Note: the PDK is modified. The flow below ran on IHP SG13G2 with a modified .lib file, in which the cells' delays, pin capacitances and power were randomly rescaled. The results are therefore not those of the original IHP SG13G2. The other PDK files (.lef, .gds, wire RC) are unchanged.

## config.mk

```make
export PLATFORM = ihp-sg13g2
export DESIGN_NAME = calc_key_sequencer_flat
export DESIGN_NICKNAME = d
export VERILOG_FILES = /design/src/rtl/calc_key_sequencer_pkg.sv /design/src/rtl/calc_key_sequencer_if.sv /design/src/rtl/calc_key_sequencer_key_debounce.sv /design/src/rtl/calc_key_sequencer.sv /design/src/flat_wrapper.sv
export SDC_FILE = /design/constraint.sdc
export NUM_CORES = 1
export LEC_CHECK = 0
export BUFFER_PORTS_ARGS = -buffer_cell sg13g2_buf_2
export CORE_AREA = 22 22 134 137
export DETAILED_ROUTE_END_ITERATION = 7
export DIE_AREA = 0 0 156 159
export GPL_ROUTABILITY_DRIVEN = 0
export LIB_FILES = /design/modified/sg13g2_stdcell_typ_1p20V_25C.lib
export PLACE_DENSITY_LB_ADDON = 0.05
export SYNTH_ARGS = -nofsm -noshare
export SYNTH_HDL_FRONTEND = slang
export SYNTH_SLANG_ARGS = --single-unit
export TNS_END_PERCENT = 5
```

## constraint.sdc

```tcl
create_clock -name clk -period 4.5 [get_ports clk]
set_input_delay 0.675 -clock clk [delete_from_list [all_inputs] [get_ports clk]]
set_output_delay 0.675 -clock clk [all_outputs]
set_load 0.02 [all_outputs]
```

## src/rtl/calc_key_sequencer_pkg.sv

```systemverilog
// Shared definitions for the calculator key sequencer.
// Contents:
//   - opcode constants OP_ADD/OP_SUB/OP_MUL/OP_DIV (values driven on op_code)
//   - FSM state encoding (also shown on LEDR, so the codes are fixed)
//   - key index constants K_ENTER/K_EXEC/K_CLEAR into key_n
package calc_key_sequencer_pkg;

    localparam logic [1:0] OP_ADD = 2'd0;
    localparam logic [1:0] OP_SUB = 2'd1;
    localparam logic [1:0] OP_MUL = 2'd2;
    localparam logic [1:0] OP_DIV = 2'd3;

    typedef enum logic [1:0] {
        S_ENTER_A = 2'd0,
        S_ENTER_B = 2'd1,
        S_READY   = 2'd2,
        S_ISSUE   = 2'd3
    } state_e;

    localparam int K_ENTER  = 0;
    localparam int K_EXEC   = 1;
    localparam int K_CLEAR  = 2;
    localparam int NUM_KEYS = 3;

endpackage

```

## src/rtl/calc_key_sequencer_if.sv

```systemverilog
// Operation request channel from the key sequencer to the calculator core.
// Signals:
//   op_valid  request present (held until accepted)
//   op_ready  core can accept a request
//   op_a      operand A, DATA_W bits
//   op_b      operand B, DATA_W bits
//   op_code   0=ADD 1=SUB 2=MUL 3=DIV
// Modports: master = sequencer side, slave = calculator core side.
interface calc_key_sequencer_if #(
    parameter int DATA_W = 8
) ();
    logic              op_valid;
    logic              op_ready;
    logic [DATA_W-1:0] op_a;
    logic [DATA_W-1:0] op_b;
    logic [1:0]        op_code;

    modport master (
        output op_valid,
        output op_a,
        output op_b,
        output op_code,
        input  op_ready
    );

    modport slave (
        input  op_valid,
        input  op_a,
        input  op_b,
        input  op_code,
        output op_ready
    );
endinterface

```

## src/rtl/calc_key_sequencer_key_debounce.sv

```systemverilog
// Key conditioning for one active-low board key: 2-FF synchroniser,
// debouncer and single-cycle press pulse.
// Ports:
//   clk      system clock
//   reset    synchronous active-high reset
//   key_n_i  raw active-low key, asynchronous to clk
//   press_o  one-cycle pulse, the cycle after the debounced level falls
module calc_key_sequencer_key_debounce #(
    parameter int DEBOUNCE_CYCLES = 50000
) (
    input  logic clk,
    input  logic reset,
    input  logic key_n_i,
    output logic press_o
);
    // Counter only ever holds 0..DEBOUNCE_CYCLES-1; the flip happens on the
    // edge where it would have reached DEBOUNCE_CYCLES.
    localparam int CNT_W = (DEBOUNCE_CYCLES < 2) ? 1 : $clog2(DEBOUNCE_CYCLES);
    localparam logic [CNT_W-1:0] CNT_LAST = CNT_W'(DEBOUNCE_CYCLES - 1);

    logic             sync1_q;
    logic             sync2_q;
    logic             level_q;
    logic             level_d;
    logic             level_dly_q;
    logic [CNT_W-1:0] cnt_q;
    logic [CNT_W-1:0] cnt_d;
    logic             press_q;

    always_comb begin
        level_d = level_q;
        cnt_d   = '0;
        if (sync2_q != level_q) begin
            if (cnt_q == CNT_LAST) begin
                level_d = sync2_q;
                cnt_d   = '0;
            end else begin
                cnt_d = cnt_q + 1'b1;
            end
        end
    end

    always_ff @(posedge clk) begin
        if (reset) begin
            sync1_q     <= 1'b1;
            sync2_q     <= 1'b1;
            level_q     <= 1'b1;
            level_dly_q <= 1'b1;
            cnt_q       <= '0;
            press_q     <= 1'b0;
        end else begin
            sync1_q     <= key_n_i;
            sync2_q     <= sync1_q;
            level_q     <= level_d;
            level_dly_q <= level_q;
            cnt_q       <= cnt_d;
            // Falling edge of the debounced level, seen one cycle late.
            press_q     <= level_dly_q & ~level_q;
        end
    end

    assign press_o = press_q;

endmodule

```

## src/rtl/calc_key_sequencer.sv

```systemverilog
// Upstream input stage of the four-function calculator: debounces the
// ENTER/EXECUTE/CLEAR keys, runs the operand-entry FSM and issues one
// operation request per EXECUTE press over a valid/ready channel.
// Ports:
//   clk     system clock
//   reset   synchronous active-high reset
//   key_n   raw active-low keys: [0]=ENTER [1]=EXECUTE [2]=CLEAR [3]=unused
//   sw      switches: [DATA_W-1:0]=operand value, [9:8]=opcode
//   op      request channel (master side): op_valid/op_a/op_b/op_code out, op_ready in
//   state   FSM state code for LEDR
module calc_key_sequencer
    import calc_key_sequencer_pkg::*;
#(
    parameter int DATA_W          = 8,
    parameter int DEBOUNCE_CYCLES = 50000
) (
    input  logic                    clk,
    input  logic                    reset,
    input  logic [3:0]              key_n,
    input  logic [9:0]              sw,
    calc_key_sequencer_if.master    op,
    output logic [1:0]              state
);
    logic [NUM_KEYS-1:0] press_w;

    // KEY[3] has no function on this board.
    logic unused_key3;
    assign unused_key3 = key_n[3];

    generate
        for (genvar gi = 0; gi < NUM_KEYS; gi++) begin : g_key
            calc_key_sequencer_key_debounce #(
                .DEBOUNCE_CYCLES (DEBOUNCE_CYCLES)
            ) u_key (
                .clk     (clk),
                .reset   (reset),
                .key_n_i (key_n[gi]),
                .press_o (press_w[gi])
            );
        end
    endgenerate

    state_e            state_q,    state_d;
    logic [DATA_W-1:0] op_a_q,     op_a_d;
    logic [DATA_W-1:0] op_b_q,     op_b_d;
    logic [1:0]        op_code_q,  op_code_d;
    logic              op_valid_q, op_valid_d;

    always_comb begin
        state_d    = state_q;
        op_a_d     = op_a_q;
        op_b_d     = op_b_q;
        op_code_d  = op_code_q;
        op_valid_d = op_valid_q;

        if (state_q == S_ISSUE) begin
            // Keys are dropped here; the request is only retired by the handshake.
            if (op_valid_q && op.op_ready) begin
                op_valid_d = 1'b0;
                state_d    = S_ENTER_A;
            end
        end else if (press_w[K_CLEAR]) begin
            state_d = S_ENTER_A;
            op_a_d  = '0;
            op_b_d  = '0;
        end else if (press_w[K_EXEC] && (state_q == S_READY)) begin
            op_code_d  = sw[9:8];
            op_valid_d = 1'b1;
            state_d    = S_ISSUE;
        end else if (press_w[K_ENTER]) begin
            // EXECUTE outside READY has no effect, so ENTER is free to act.
            case (state_q)
                S_ENTER_A: begin
                    op_a_d  = sw[DATA_W-1:0];
                    state_d = S_ENTER_B;
                end
                S_ENTER_B: begin
                    op_b_d  = sw[DATA_W-1:0];
                    state_d = S_READY;
                end
                default: begin
                    op_b_d = sw[DATA_W-1:0];
                end
            endcase
        end
    end

    always_ff @(posedge clk) begin
        if (reset) begin
            state_q    <= S_ENTER_A;
            op_a_q     <= '0;
            op_b_q     <= '0;
            op_code_q  <= OP_ADD;
            op_valid_q <= 1'b0;
        end else begin
            state_q    <= state_d;
            op_a_q     <= op_a_d;
            op_b_q     <= op_b_d;
            op_code_q  <= op_code_d;
            op_valid_q <= op_valid_d;
        end
    end

    assign op.op_valid = op_valid_q;
    assign op.op_a     = op_a_q;
    assign op.op_b     = op_b_q;
    assign op.op_code  = op_code_q;
    assign state       = state_q;

endmodule

```

## src/flat_wrapper.sv

```systemverilog
// flat-port wrapper written by rule: the top's interface ports become plain ports
module calc_key_sequencer_flat import calc_key_sequencer_pkg::*;
#(
    parameter int DATA_W          = 8,
    parameter int DEBOUNCE_CYCLES = 50000
)
  (clk, reset, key_n, sw, state, op_op_valid, op_op_a, op_op_b, op_op_code, op_op_ready);
  calc_key_sequencer_if #(.DATA_W(DATA_W)) op_i ();
  input  logic clk;
  input  logic reset;
  input  logic [3:0] key_n;
  input  logic [9:0] sw;
  output logic [1:0] state;
  output wire logic [$bits(op_i.op_valid)-1:0] op_op_valid;
  output wire logic [$bits(op_i.op_a)-1:0] op_op_a;
  output wire logic [$bits(op_i.op_b)-1:0] op_op_b;
  output wire logic [$bits(op_i.op_code)-1:0] op_op_code;
  input wire logic [$bits(op_i.op_ready)-1:0] op_op_ready;
  assign op_op_valid = op_i.op_valid;
  assign op_op_a = op_i.op_a;
  assign op_op_b = op_i.op_b;
  assign op_op_code = op_i.op_code;
  assign op_i.op_ready = op_op_ready;
  calc_key_sequencer #(.DATA_W(DATA_W), .DEBOUNCE_CYCLES(DEBOUNCE_CYCLES)) u_core (.clk(clk), .reset(reset), .key_n(key_n), .sw(sw), .op(op_i), .state(state));
endmodule
```

## ihp-sg13g2_excerpts/config.mk

```make
# From ihp-sg13g2/config.mk (excerpt)
# The design's config.mk overrides what is set with ?=.
export DONT_USE_CELLS += \
sg13g2_lgcp_1 \
sg13g2_sighold \
sg13g2_slgcp_1 \
sg13g2_dfrbp_2
export MIN_ROUTING_LAYER    ?= Metal2
export MAX_ROUTING_LAYER    ?= Metal5
```

## ihp-sg13g2_excerpts/tech.lef

```lef
# From ihp-sg13g2/lef/sg13g2_tech.lef (excerpt)
LAYER Metal2
  TYPE ROUTING ;
  DIRECTION VERTICAL ;
  PITCH 0.48 ;
  WIDTH 0.20 ;
END Metal2
LAYER Metal3
  TYPE ROUTING ;
  DIRECTION HORIZONTAL ;
  PITCH 0.42 ;
  WIDTH 0.20 ;
END Metal3
LAYER Metal4
  TYPE ROUTING ;
  DIRECTION VERTICAL ;
  PITCH 0.48 ;
  WIDTH 0.20 ;
END Metal4
LAYER Metal5
  TYPE ROUTING ;
  DIRECTION HORIZONTAL ;
  PITCH 0.42 ;
  WIDTH 0.20 ;
END Metal5
# From ihp-sg13g2/lef/sg13g2_stdcell.lef (excerpt)
SITE CoreSite
  CLASS CORE ;
  SIZE 0.48 BY 3.78 ;
END CoreSite
```

## ihp-sg13g2_excerpts/setRC.tcl

```tcl
# From ihp-sg13g2/setRC.tcl (excerpt)
# kohm/um and pF/um, for estimates until the routed wires are extracted.
set_layer_rc -layer Metal2 -resistance 2.53519E-03 -capacitance 1.69121E-04
set_layer_rc -layer Metal3 -resistance 1.54329E-03 -capacitance 1.82832E-04
set_layer_rc -layer Metal4 -resistance 6.31424E-04 -capacitance 1.66454E-04
set_layer_rc -layer Metal5 -resistance 6.84051E-04 -capacitance 8.57431E-05
set_wire_rc -signal -resistance 2.07259E-03 -capacitance 1.73072E-04
set_wire_rc -clock -resistance 2.48603E-03 -capacitance 1.44812E-04
```

## ihp-sg13g2_excerpts/modified/cells.lib

```liberty
/* modified .lib (not the original values) */
/* Excerpt of the modified library that the flow read. Cells: for some kinds of gate, the type with
   the most instances after synthesis of run 1. Some cells of the worst setup path after synthesis
   of run 1 are included. Some of that path's arcs have their delay table, with only the index
   points near the path's slews and loads. The other tables are samples, cut to their first index
   points. Everything else is left out. */
/* /design/modified/sg13g2_stdcell_typ_1p20V_25C.lib (modified) */
library (sg13g2_stdcell_typ_1p20V_25C) {
  delay_model : table_lookup;
  capacitive_load_unit (1,pf);
  leakage_power_unit : "1pW";
  time_unit : "1ns";
  voltage_unit : "1V";
  nom_voltage : 1.2;
  power_lut_template (POWER_7x7ds1) {
    variable_1 : input_transition_time;
    variable_2 : total_output_net_capacitance;
  }
  lu_table_template (TIMING_DELAY_7x7ds1) {
    variable_1 : input_net_transition;
    variable_2 : total_output_net_capacitance;
  }
  power_lut_template (passive_POWER_7x1ds1) {
    variable_1 : input_transition_time;
  }
  cell (sg13g2_a21oi_1) {
    area : 9.072;
    cell_leakage_power : 87.0025;
    pin (Y) {
      direction : "output";
      function : "!((A1*A2)+B1)";
      max_capacitance : 0.3;
      timing () {
        related_pin : "A1";
        timing_sense : negative_unate;
        timing_type : combinational;
        cell_rise (TIMING_DELAY_7x7ds1) {
          index_1 ("0.0186, 0.0966, 0.174");
          index_2 ("0.001, 0.0234, 0.039");
          values ( \
            "0.0501939, 0.191212, 0.287548", \
            "0.0777331, 0.225943, 0.322732", \
            "0.0928082, 0.255144, 0.353164" \
          );
        }
      }
    }
    pin (A1) {
      direction : "input";
      capacitance : 0.00274267;
    }
    pin (A2) {
      direction : "input";
      capacitance : 0.00277504;
    }
    pin (B1) {
      direction : "input";
      capacitance : 0.00261924;
    }
  }
  cell (sg13g2_and2_1) {
    area : 9.072;
    cell_leakage_power : 56.4201;
    pin (X) {
      direction : "output";
      function : "(A*B)";
      max_capacitance : 0.3;
      timing () {
        related_pin : "A";
        timing_sense : positive_unate;
        timing_type : combinational;
        cell_rise (TIMING_DELAY_7x7ds1) {
          index_1 ("0.0186, 0.0966");
          index_2 ("0.001, 0.0234");
          values ( \
            "0.0981203, 0.199921", \
            "0.145761, 0.249003" \
          );
        }
      }
    }
    pin (A) {
      direction : "input";
      capacitance : 0.00256799;
    }
    pin (B) {
      direction : "input";
      capacitance : 0.00256148;
    }
  }
  cell (sg13g2_buf_2) {
    area : 9.072;
    cell_leakage_power : 87.1416;
    pin (X) {
      direction : "output";
      function : "A";
      max_capacitance : 0.6;
    }
    pin (A) {
      direction : "input";
      capacitance : 0.0024621;
    }
  }
  cell (sg13g2_buf_4) {
    area : 14.5152;
    pin (X) {
      direction : "output";
      function : "A";
      max_capacitance : 1.2;
      timing () {
        related_pin : "A";
        timing_sense : positive_unate;
        timing_type : combinational;
        cell_fall (TIMING_DELAY_7x7ds1) {
          index_1 ("0.0966, 0.174");
          index_2 ("0.001, 0.0936");
          values ( \
            "0.174729, 0.288846", \
            "0.217919, 0.335687" \
          );
        }
      }
    }
    pin (A) {
      direction : "input";
      capacitance : 0.00348002;
    }
  }
  cell (sg13g2_buf_8) {
    area : 23.5872;
    pin (X) {
      direction : "output";
      function : "A";
      max_capacitance : 2.4;
      timing () {
        related_pin : "A";
        timing_sense : positive_unate;
        timing_type : combinational;
        cell_rise (TIMING_DELAY_7x7ds1) {
          index_1 ("0.0966, 0.174, 0.3294");
          index_2 ("0.001, 0.1872");
          values ( \
            "0.163937, 0.293466", \
            "0.206983, 0.339948", \
            "0.269227, 0.410002" \
          );
        }
      }
    }
    pin (A) {
      direction : "input";
      capacitance : 0.00805183;
    }
  }
  cell (sg13g2_dfrbpq_1) {
    area : 48.9888;
    cell_leakage_power : 229.732;
    pin (Q) {
      direction : "output";
      function : "IQ";
      max_capacitance : 0.3;
      timing () {
        related_pin : "CLK";
        timing_sense : non_unate;
        timing_type : rising_edge;
        cell_rise (TIMING_DELAY_7x7ds1) {
          index_1 ("0.0186, 0.0966");
          index_2 ("0.001, 0.0234, 0.039");
          values ( \
            "0.234468, 0.332334, 0.397308", \
            "0.290824, 0.389553, 0.454701" \
          );
        }
      }
    }
    pin (CLK) {
      direction : "input";
      capacitance : 0.00307434;
      internal_power () {
        rise_power (passive_POWER_7x1ds1) {
          index_1 ("0.0186, 0.0966");
          values ( \
            "0.0169016, 0.0163106" \
          );
        }
      }
    }
    pin (D) {
      direction : "input";
      capacitance : 0.00157578;
    }
    pin (RESET_B) {
      direction : "input";
      capacitance : 0.00564619;
    }
    ff (IQ,IQN) {
      clear : "RESET_B'";
      clocked_on : "CLK";
      next_state : "D";
    }
  }
  cell (sg13g2_inv_1) {
    area : 5.4432;
    cell_leakage_power : 32.1316;
    pin (Y) {
      direction : "output";
      function : "!(A)";
      max_capacitance : 0.3;
      timing () {
        related_pin : "A";
        timing_sense : negative_unate;
        timing_type : combinational;
        cell_rise (TIMING_DELAY_7x7ds1) {
          index_1 ("0.0186, 0.0966, 0.174");
          index_2 ("0.001, 0.0234, 0.039");
          values ( \
            "0.0217986, 0.0899907, 0.135825", \
            "0.0422234, 0.135022, 0.182683", \
            "0.0524269, 0.170692, 0.223911" \
          );
        }
      }
    }
    pin (A) {
      direction : "input";
      capacitance : 0.00346961;
    }
  }
  cell (sg13g2_nand3_1) {
    area : 9.072;
    cell_leakage_power : 53.1827;
    pin (Y) {
      direction : "output";
      function : "!(A*B*C)";
      max_capacitance : 0.3;
    }
    pin (A) {
      direction : "input";
      capacitance : 0.00302376;
    }
    pin (B) {
      direction : "input";
      capacitance : 0.00315996;
    }
    pin (C) {
      direction : "input";
      capacitance : 0.00312813;
    }
  }
  cell (sg13g2_nand4_1) {
    area : 10.8864;
    pin (Y) {
      direction : "output";
      function : "!(A*B*C*D)";
      max_capacitance : 0.3;
      timing () {
        related_pin : "B";
        timing_sense : negative_unate;
        timing_type : combinational;
        cell_fall (TIMING_DELAY_7x7ds1) {
          index_1 ("0.0186, 0.0966, 0.174");
          index_2 ("0.001, 0.0234");
          values ( \
            "0.101137, 0.353861", \
            "0.137888, 0.399339", \
            "0.164061, 0.442465" \
          );
        }
      }
    }
    pin (A) {
      direction : "input";
      capacitance : 0.00301458;
    }
    pin (B) {
      direction : "input";
      capacitance : 0.00316086;
    }
    pin (C) {
      direction : "input";
      capacitance : 0.00318052;
    }
    pin (D) {
      direction : "input";
      capacitance : 0.00314931;
    }
  }
  cell (sg13g2_nor2_1) {
    area : 7.2576;
    cell_leakage_power : 38.974;
    pin (Y) {
      direction : "output";
      function : "!(A+B)";
      max_capacitance : 0.3;
      internal_power () {
        related_pin : "B";
        rise_power (POWER_7x7ds1) {
          index_1 ("0.0186, 0.0966");
          index_2 ("0.001, 0.0234, 0.039");
          values ( \
            "0.00203968, 0.00242118, 0.00242347", \
            "0.00196351, 0.00218989, 0.00222233" \
          );
        }
      }
    }
    pin (A) {
      direction : "input";
      capacitance : 0.00334475;
    }
    pin (B) {
      direction : "input";
      capacitance : 0.00321097;
    }
  }
  cell (sg13g2_nor2_2) {
    area : 10.8864;
    pin (Y) {
      direction : "output";
      function : "!(A+B)";
      max_capacitance : 0.3;
      timing () {
        related_pin : "A";
        timing_sense : negative_unate;
        timing_type : combinational;
        cell_fall (TIMING_DELAY_7x7ds1) {
          index_1 ("0.0186, 0.0966, 0.174");
          index_2 ("0.001, 0.0234");
          values ( \
            "0.0250635, 0.0538659", \
            "0.0518233, 0.097484", \
            "0.0668742, 0.126975" \
          );
        }
      }
    }
    pin (A) {
      direction : "input";
      capacitance : 0.00638365;
    }
    pin (B) {
      direction : "input";
      capacitance : 0.00616475;
    }
  }
  cell (sg13g2_o21ai_1) {
    area : 9.072;
    cell_leakage_power : 46.8568;
    pin (Y) {
      direction : "output";
      function : "!((A1+A2)*B1)";
      max_capacitance : 0.3;
      timing () {
        related_pin : "A2";
        timing_sense : negative_unate;
        timing_type : combinational;
        cell_rise (TIMING_DELAY_7x7ds1) {
          index_1 ("0.0186, 0.0966");
          index_2 ("0.001, 0.0234");
          values ( \
            "0.0783683, 0.289928", \
            "0.117783, 0.337669" \
          );
        }
      }
    }
    pin (A1) {
      direction : "input";
      capacitance : 0.00310183;
    }
    pin (A2) {
      direction : "input";
      capacitance : 0.00307335;
    }
    pin (B1) {
      direction : "input";
      capacitance : 0.00295286;
    }
  }
  cell (sg13g2_or2_1) {
    area : 9.072;
    cell_leakage_power : 47.1069;
    pin (X) {
      direction : "output";
      function : "(A+B)";
      max_capacitance : 0.3;
      timing () {
        related_pin : "A";
        timing_sense : positive_unate;
        timing_type : combinational;
        cell_fall (TIMING_DELAY_7x7ds1) {
          index_1 ("0.0186, 0.0966, 0.174");
          index_2 ("0.001, 0.0234, 0.039");
          values ( \
            "0.159493, 0.270687, 0.332655", \
            "0.209991, 0.3226, 0.384623", \
            "0.245263, 0.360767, 0.423266" \
          );
        }
      }
    }
    pin (A) {
      direction : "input";
      capacitance : 0.00266625;
    }
    pin (B) {
      direction : "input";
      capacitance : 0.00248089;
    }
  }
  cell (sg13g2_tiehi) {
    area : 7.2576;
    cell_leakage_power : 36.5816;
    pin (L_HI) {
      direction : "output";
      function : "1";
    }
  }
  cell (sg13g2_xnor2_1) {
    area : 14.5152;
    cell_leakage_power : 72.0638;
    pin (Y) {
      direction : "output";
      function : "!(A^B)";
      max_capacitance : 0.3;
      timing () {
        related_pin : "A";
        timing_sense : non_unate;
        timing_type : combinational;
        cell_rise (TIMING_DELAY_7x7ds1) {
          index_1 ("0.0186, 0.0966, 0.174");
          index_2 ("0.001, 0.0234, 0.039");
          values ( \
            "0.0761545, 0.260981, 0.386886", \
            "0.114713, 0.306016, 0.432431", \
            "0.138666, 0.344914, 0.47242" \
          );
        }
      }
      internal_power () {
        related_pin : "B";
        rise_power (POWER_7x7ds1) {
          index_1 ("0.0186, 0.0966, 0.174");
          index_2 ("0.001, 0.0234, 0.039");
          values ( \
            "0.0125684, 0.0125161, 0.012231", \
            "0.0120356, 0.0122847, 0.0122242", \
            "0.0120444, 0.0123067, 0.0122198" \
          );
        }
      }
    }
    pin (A) {
      direction : "input";
      capacitance : 0.00652128;
    }
    pin (B) {
      direction : "input";
      capacitance : 0.00590244;
    }
  }
}
```

# results with the modified .lib
# Word-level counts from Yosys, hierarchy flattened
# Cells that the tools add are included.
# classes
add_sub_neg,3
eq_ne,13
n_mux,18
n_bitwise,11
reduce_logical,19
# op_table
op,n
2-to-1 mux 8 bit,8
"adder 16 x 1 -> 16 bit, second input constant",3
"equality test 16 bit, second input constant",3
2-to-1 mux 2 bit,5
AND reduction 3 bit,3
OR reduction 3 bit,3
NOT 1 bit,8
AND reduction 4 bit,2
"inequality test 2 bit, second input constant",3
AND reduction 2 bit,3
nonzero test 2 bit,3
nonzero test 5 bit,1
"equality test 2 bit, second input constant",2
2-to-1 mux 1 bit,4
case mux 2 bit (2 select lines),1
nonzero test 4 bit,1
AND 1 bit,3
inequality test 1 bit,3
"equality test 2 x 1 -> 1 bit, second input constant",1
logical AND 1 bit,2
logical NOT 2 bit,1
"inequality test 2 x 1 -> 1 bit, second input constant",1
# word_totals
reg_bits,84
in_bits,17
out_inout_bits,21

# Longest topological paths before layout
# Gate-level depths: netlist of run 1.
# logic_depth
word_depth,6
mapped_depth,7

# Hierarchy
# Synthesis of run 1 repeated with hierarchy kept, for this count alone.
# hier_totals
cells_unflattened,403
area_unflattened_um2,7393.6
# by_module_without_submodules
mod,n_inst,cells_each,area_each_um2
calc_key_sequencer_key_debounce,3,99,1799.9
calc_key_sequencer,1,106,1994.0

# Worst setup path before layout of run 1
# Ideal clock, no wire load.
# synth_path
path_type,register to register
from,register u_core.g_key[1].u_key.cnt_q[0]
to,register u_core.g_key[1].u_key.cnt_q[13]
setup_time_ps,185
arrival_ps,1540
required_time_ps,4315
slack_ps,2776
path_stages_with_launch,7
path_buffers,2
synth_period_minus_slack_ps,1724
path_cell_list,dfrbpq_1 -> nand4_1 -> buf_4 -> or2_1 -> o21ai_1 -> buf_8 -> nor2_2
# synth_via
elab_chain_len,2
elab_cells_between_ends,3
cone_classes,add/sub (1); eq/ne (1); reduce/logical (1)
# synth_lines
element,line_no,source
"start, declared",calc_key_sequencer_key_debounce.sv:26,logic [CNT_W-1:0] cnt_q;
"start signal, assigned",calc_key_sequencer_key_debounce.sv:56,cnt_q <= cnt_d;
"parallel branches: the longest is 2 deep, another holds adder 16 x 1 -> 16 bit",-,
# Several ways; the timed one is not identified.
# A chain may end at the register's enable or synchronous reset.

# Worst setup path after layout of run 1
# layout_path
from,register u_core.g_key[2].u_key.cnt_q[0]
to,register u_core.g_key[2].u_key.cnt_q[12]
# layout_via
elab_chain_len,2
elab_cells_between_ends,3
cone_classes,add/sub (1); eq/ne (1); reduce/logical (1)
# layout_lines
element,line_no
"start, declared",calc_key_sequencer_key_debounce.sv:26
"start signal, assigned",calc_key_sequencer_key_debounce.sv:56
"parallel branches: the longest is 2 deep, another holds adder 16 x 1 -> 16 bit",-
# Several ways; the timed one is not identified.

# Use of the excerpt's cells after synthesis of run 1
# synth_cells_by_type
cell_type,n,area_um2
dfrbpq_1,84,4115.1
nor2_1,57,413.7
xnor2_1,34,493.5
nand3_1,31,281.2
nand4_1,26,283.0
a21oi_1,24,217.7
inv_1,24,130.6
nor2_2,10,108.9
o21ai_1,10,90.7
or2_1,10,90.7
buf_2,9,81.6
and2_1,5,45.4
buf_8,1,23.6
buf_4,1,14.5
tiehi,1,7.3
other types (14),88,894.4
total,415,7292.0

# Slew, load and delay along the worst setup path after synthesis of run 1
# Ideal clock, no wire load.
# synth_path_start
path_type,register to register
launch_clk_at_ns,0.0000
# synth_path_arcs
cell_type,arc,edges,in_slew_ns,fanout,output_load_pF,arc_delay_ns
dfrbpq_1,CLK to Q,rise to rise,0.0000,6,0.0216,0.3108
nand4_1,B to Y,rise to fall,0.1442,1,0.0033,0.1823
buf_4,A to X,fall to fall,0.1284,10,0.0328,0.2321
or2_1,A to X,fall to fall,0.0751,3,0.0083,0.2326
o21ai_1,A2 to Y,fall to rise,0.0804,3,0.0148,0.2441
buf_8,A to X,rise to rise,0.2559,10,0.0633,0.2857
nor2_2,A to Y,rise to fall,0.0937,1,0.0016,0.0520
# synth_path_end
arrival_ns,1.5396
required_time_ns,4.3154
slack_ns,2.7758

# results with the modified .lib
==> reports/metrics.yaml, run 1 <==
status:
  status: "finished with violations"
  failed_checks: "max-fanout violations"
setup_path:
  critPathTopFamily: "simple AND/OR/NAND/NOR gates"
  path_cells: "nand4_1, or4_1, o21ai_1, buf_1, nor2_1"
  end_kind: "flip-flop"
  critPathBufInv: 1
  path_class: "reg2reg"
  crit_required_ns: 4.94
  max_stage_delay_ns: 0.53
  crit_fanout: 8
  path_depth: 5
  worst_path_max_delay_cell: "or4_1"
  startpoint_type: "flip-flop"
  reg2reg_depth: 5
  crit_arrival_ns: 2.86
routing:
  wl_um: 10300
  num_vias: 2984
  drc: 0
  routed_via_density: 5.28
  wl_per_cell_um: 18.2
  drt_iter0_drc: 144
  firstDrtPassIters: 4
  antenna_left: 0
die:
  core_um2: 12700
  rows: 30
  start_util_pct: 57.5
  n_tap_cell: 0
  dieHeight_um: 159
  die_area_um2: 24800
  ios: 38
  dieWidth_um: 156
timing:
  hold_ws_ns: 0.304
  fin_setup_tns_ns: 0
  fmax_mhz: 413
  drv_fanout: 1
  finalSetupViolCount: 0
  slew_violations: 0
  fin_worst_skew_ns: 0.00493
  fin_crit_sh_pct: 53.8
  grt_setup_unrepaired: "false"
  hold_viol: 0
  worst_pin_slew_ns: 0.556
  min_period_ns: 2.42
  slew_headroom_pct: 77.8
logic_synthesis:
  synth_compound_area_share_pct: 5.07
  syn-instance-count: 415
  ys_seq_elements: 84
  yosysWarnings: 1
  synthXorXnorAreaFrac_pct: 8.96
  synthSimpleGateAreaFrac_pct: 25.4
  ys_types: 29
  synth.area.mux_share_pct: 0
  synth_comb_area_leader: "simple AND/OR/NAND/NOR gates"
  syn_area_um2: 7290
  synth.avg_cell_area_um2: 17.6
  ys_seq_area_share_pct: 56.4
layout:
  drive_above_1_share_pct: 11.2
  final_area_um2: 8650
  instances_no_fill: 565
  finalNetCount: 572
  antenna_cells: 0
  final_cell_mix: "dfrbpq_1, tiehi, nor2_1"
  area_delta_synth_final_pct: 18.7
  final_util_pct: 68.2
clock_network:
  cts_setup_buffers: 0
  cts_inserted_buffers: 17
  clk_latency_ns: 0.62
  cts_root_buf: "buf_4"
  clock_tree.buffer_depth: 2
  htree_levels: 4
  cts_resized: 0
  cts_tree: "built"
  clock-sinks: 84
  postCtsHoldBufs: 0
  cts.clk_slew.worst_paths_ns: 0.07
global_route:
  grt_pass1_wl_um: 17600
  first_global_vias: 3004
  grt_antenna_before_repair: 0
  grt_max_degree: 17
  grt_use_total_pct: 6.02
  overflow: 0
power:
  ir_drop_v: 0.00365
  power_leakage_nw: 166
  pwr_density_cell_nw_per_um2: 233
min_path:
  holdPathStages: 3
  hold_path.class: "in2reg"
place:
  placed_cells: 536
  io_buffers: 36
  place_area_um2: 8200
  hpwl_um: 7760
run:
  drv_cap: 0
[cell families (layout without fill, tap and decap cells)]
group,after synthesis,in the layout
and+or+nand+nor,205,205
other,1,84
buffers and inverters,41,108
DFF,84,84
xor gates and xnor gates,45,45
AOI/OAI and AO/OA,39,39
[cell type report]
cell class	instances	area, µm²
clock buffer	17	392
clock inverter	12	65.3
fill	629	4030
inverter	24	131
multi-input combinational	289	2880
sequential	84	4120
tie	84	610
timing repair buffer	55	464
[power by group]
part	internal (mW)	switching [mW]
combinational	0.00647	0.0168
sequential	1.51	0.00128
clock	0.281	0.199
total	1.80	0.217
[cells in the mapped netlist]
library cell / number / area share, %
a21o_1: 2 / 0.35
or3_1: 4 / 0.70
nand3_1: 31 / 3.9
a21oi_1: 24 / 3.0
nor2_1: 57 / 5.7
xnor2_1: 34 / 6.8
or2_1: 10 / 1.2
nand2_1: 20 / 2.0
nor3_1: 7 / 0.87
or4_1: 3 / 0.60
o21ai_1: 10 / 1.2
nor2b_1: 3 / 0.37
buf_4: 1 / 0.20
a22oi_1: 2 / 0.30
buf_1: 6 / 0.60
buf_8: 1 / 0.32
xor2_1: 11 / 2.2
dfrbpq_1: 84 / 56
tiehi: 1 / 0.10
buf_2: 9 / 1.1
inv_1: 24 / 1.8
and4_1: 1 / 0.20
nor4_1: 15 / 2.2
and2_1: 5 / 0.62
nor2_2: 10 / 1.5
a221oi_1: 1 / 0.20
nand2b_1: 12 / 1.5
nand3b_1: 1 / 0.17
nand4_1: 26 / 3.9
[per-layer routing]
| layer | GRT usage [%] | wire length, µm | up-vias |
|---|---|---|---|
| Metal3 | 9.12 | 4190 | 57 |
| Metal2 | 15.6 | 5710 | 1241 |
| Metal1 | - | - | 1682 |
| Metal5 | 0 | 36 | - |
| Metal4 | 0.0545 | 340 | 4 |
[worst min-delay path: stages]
cell	delay (ns)
buf_2	0.10
nand2_1	0.05
a21oi_1	0.06
[path summary, 6_finish.rpt]
check                               startpoint                              end  slack (ns)
max             u_core.g_key[2].u_key.cnt_q[0]  u_core.g_key[2].u_key.cnt_q[12]        2.08
min                                      sw[9]             u_core.op.op_code[1]        0.30
max reg2reg     u_core.g_key[2].u_key.cnt_q[0]  u_core.g_key[2].u_key.cnt_q[12]        2.08
min reg2reg  u_core.g_key[2].u_key.level_dly_q    u_core.g_key[2].u_key.press_o        0.38
[registers in the layout, indices dropped and copies added (netlist names)]
name                            cells
u_core.op.op_valid                  1
u_core.g_key.u_key.level_dly_q      3
u_core.op.op_code                   2
u_core.state                        2
u_core.g_key.u_key.level_q          3
u_core.op.op_a                      8
u_core.op.op_b                      8
u_core.g_key.u_key.press_o          3
u_core.g_key.u_key.sync2_q          3
u_core.g_key.u_key.cnt_q           48
u_core.g_key.u_key.sync1_q          3
[metrics by stage]
| step | setup WS (ns) | power, mW |
|---|---|---|
| after floorplan | 2.78 | 1.56 |
| after global placement | 1.97 | 1.57 |
| after detailed placement | 1.91 | 1.57 |
| after CTS | 2.04 | 2.03 |
| after global routing | 1.80 | 2.06 |
| final | 2.08 | 2.02 |
(Power assumes the default switching activity.)
==> inputs of run 2 (changes only) <==
--- a/config.mk
+++ b/config.mk
@@ -6,9 +6,9 @@
 export NUM_CORES = 1
 export LEC_CHECK = 0
 export BUFFER_PORTS_ARGS = -buffer_cell sg13g2_buf_2
-export CORE_AREA = 22 22 134 137
+export CORE_AREA = 22 22 141 144
 export DETAILED_ROUTE_END_ITERATION = 7
-export DIE_AREA = 0 0 156 159
+export DIE_AREA = 0 0 163 166
 export GPL_ROUTABILITY_DRIVEN = 0
 export LIB_FILES = /design/modified/sg13g2_stdcell_typ_1p20V_25C.lib
 export PLACE_DENSITY_LB_ADDON = 0.05
==> constraint.sdc (replaced) <==
create_clock -name clk -period 1.9 [get_ports clk]
set_input_delay 0.285 -clock clk [delete_from_list [all_inputs] [get_ports clk]]
set_output_delay 0.285 -clock clk [all_outputs]
set_load 0.02 [all_outputs]
# results with the modified .lib
==> run 2 against run 1 <==
  * The flow still finishes with violations (max-fanout violations)
  * Maximum frequency increased by 39%
  * Die area increased by 9.1%
  * Final cell count increased by 7.1%
  * Worst hold slack got worse by 0.24 ns
  * Combinational power increased to 3.3 times the previous value
  * Sequential cell count unchanged
  * Non-clock buffer count increased by 40
==> reports/metrics.yaml, run 2 (synthesized netlist as in run 1, its figures left out) <==
status:
  status: "finished with violations"
  failed_checks: "max-fanout violations"
layout:
  largest_reg_flops: 48
  final_util_pct: 63.5
  final_cell_mix: "tiehi, dfrbpq_1, nor2_1"
  finalNetCount: 612
  instances_no_fill: 605
  fillers: 737
  final_area_um2: 9100
  largest_register: "u_core.g_key.u_key.cnt_q"
  area_delta_synth_final_pct: 24.8
  final_common_cell: "tiehi"
  antenna_cells: 0
  drive_above_1_share_pct: 12.9
die:
  n_tap_cell: 0
  rows: 32
  start_util_pct: 50.8
  dieHeight_um: 166
  die_area_um2: 27100
  core_um2: 14300
  dieWidth_um: 163
  ios: 38
global_route:
  first_global_vias: 3308
  overflow: 0
  grt_antenna_before_repair: 0
  grt_pass1_wl_um: 18500
  grt_max_degree: 17
  grt_use_total_pct: 5.77
setup_path:
  path_cells: "nand4_1, or4_1, o21ai_1, buf_2, nor2_1"
  r2r_slack_ns: 0.16
  critPathTopFamily: "simple AND/OR/NAND/NOR gates"
  reg2reg_depth: 5
  crit_fanout: 6
  worst_path_max_delay_cell: "or4_1"
  path_class: "reg2reg"
  max_stage_delay_ns: 0.44
  critPathBufInv: 1
  r2r_end: "u_core.g_key[2].u_key.cnt_q[4]"
  crit_arrival_ns: 2.20
  worstReg2RegStart: "u_core.g_key[2].u_key.cnt_q[2]"
  startpoint_type: "flip-flop"
  crit_required_ns: 2.36
  end_kind: "flip-flop"
clock_network:
  clock_tree.buffer_depth: 2
  htree_levels: 4
  cts.clk_slew.worst_paths_ns: 0.07
  clock-sinks: 84
  cts_root_buf: "buf_4"
  cts_inserted_buffers: 17
  cts_tree: "built"
  clk_latency_ns: 0.62
routing:
  routed_via_density: 5.20
  wl_per_cell_um: 18.3
  num_vias: 3145
  drc: 0
  firstDrtPassIters: 4
  wl_um: 11100
  antenna_left: 0
  drt_iter0_drc: 124
power:
  power_switching_mw: 0.527
  seq_power_share_pct: 74.5
  power_frac_clock_pct: 23.9
  pwr_density_cell_nw_per_um2: 528
  combPwrFrac_pct: 1.6
  internal-power_mw: 4.28
  swShare_pct: 11.0
  power_leakage_nw: 215
  ir_drop_v: 0.00874
  finalPower_mw: 4.81
timing:
  finalSetupViolCount: 0
  fin_setup_tns_ns: 0
  slew_headroom_pct: 78.4
  hold_viol: 0
  fin_crit_sh_pct: 91.8
  slew_violations: 0
  worst_pin_slew_ns: 0.543
  drv_fanout: 1
  fin_worst_skew_ns: 0.00788
  min_period_ns: 1.74
  grt_setup_unrepaired: "true"
  fmax_mhz: 573
min_path:
  holdPathStages: 4
  hold_path.class: "in2reg"
  worstHoldStart: "op_op_ready"
  min_to: "u_core.op.op_valid"
run:
  drv_cap: 0
place:
  place_area_um2: 8370
  hpwl_um: 8230
  placed_cells: 560
  io_buffers: 36
-- run 2: cell count changes in the layout (fill, tap and decap cells not counted) --
cell	change
buf_1	+16
buf_2	+10
buf_8	+1
dfrbpq_1	-4
dfrbpq_2	+4
dlygate4sd3_1	+13
-- run 2: per-layer routing --
metal | share of wire [%] | GRT usage [%] | vias up | routed length (µm)
Metal1 | - | - | 1764 | -
Metal2 | 58 | 15.1 | 1359 | 6380
Metal3 | 42 | 8.65 | 20 | 4640
Metal4 | 0.64 | 0.0495 | 2 | 71
Metal5 | 0.054 | 0 | - | 6
-- run 2: repair_timing --
action / 4_1_cts / 5_1_grt
resized for setup: 0 / 15
setup buffers: 0 / 3
endpoints found under the setup margin: 0 / 31
hold endpoints to repair: 21 / 0
hold buffers: 13 / 0
-- run 2: how the worst max path moves through the flow --
stage,from,to,slack [ns],cells past startpoint
after floorplan,u_core.g_key[1].u_key.cnt_q[0],u_core.g_key[1].u_key.cnt_q[13],0.18,6
after global placement,u_core.g_key[2].u_key.cnt_q[2],u_core.g_key[2].u_key.cnt_q[15],0.08,5
after detailed placement,u_core.g_key[0].u_key.cnt_q[1],u_core.g_key[0].u_key.cnt_q[11],0.06,5
after CTS,u_core.g_key[0].u_key.cnt_q[1],u_core.g_key[0].u_key.cnt_q[11],0.03,5
after global routing,u_core.g_key[0].u_key.cnt_q[2],u_core.g_key[0].u_key.cnt_q[14],-0.03,5
final,u_core.g_key[2].u_key.cnt_q[2],u_core.g_key[2].u_key.cnt_q[4],0.16,5
-- run 2: stage by stage --
step / hold WS (ns) / setup WS, ns
final: 0.0675 / 0.156
after global placement: 0.353 / 0.0825
after global routing: 0.0680 / -0.0344
after detailed placement: 0.353 / 0.0594
after CTS: 0.0501 / 0.0284
after floorplan: 0.348 / 0.176
-- run 2: power by group through the flow --
stage	logic [mW]	registers (mW)	clock network, mW
3_3_place_gp	0.0555	3.66	0
5_1_grt	0.0866	3.58	1.25
4_1_cts	0.0725	3.58	1.18
2_1_floorplan	0.0354	3.66	0
3_5_place_dp	0.0563	3.66	0
6_report	0.0763	3.58	1.15
-- run 2: layout make-up --
cell class	count	area, µm²	share of cell area (%)
sequential	84	4120	45.3
multi-input combinational	289	2880	31.6
timing repair buffer	95	907	9.97
tie	84	610	6.70
clock buffer	17	392	4.31
inverter	24	131	1.44
clock inverter	12	65.3	0.718
-- run 2: tightest hold or removal path: stages --
cell and delay, ns:
buf_2 0.11, nand3_1 0.12, a21oi_1 0.10, nor2_1 0.04
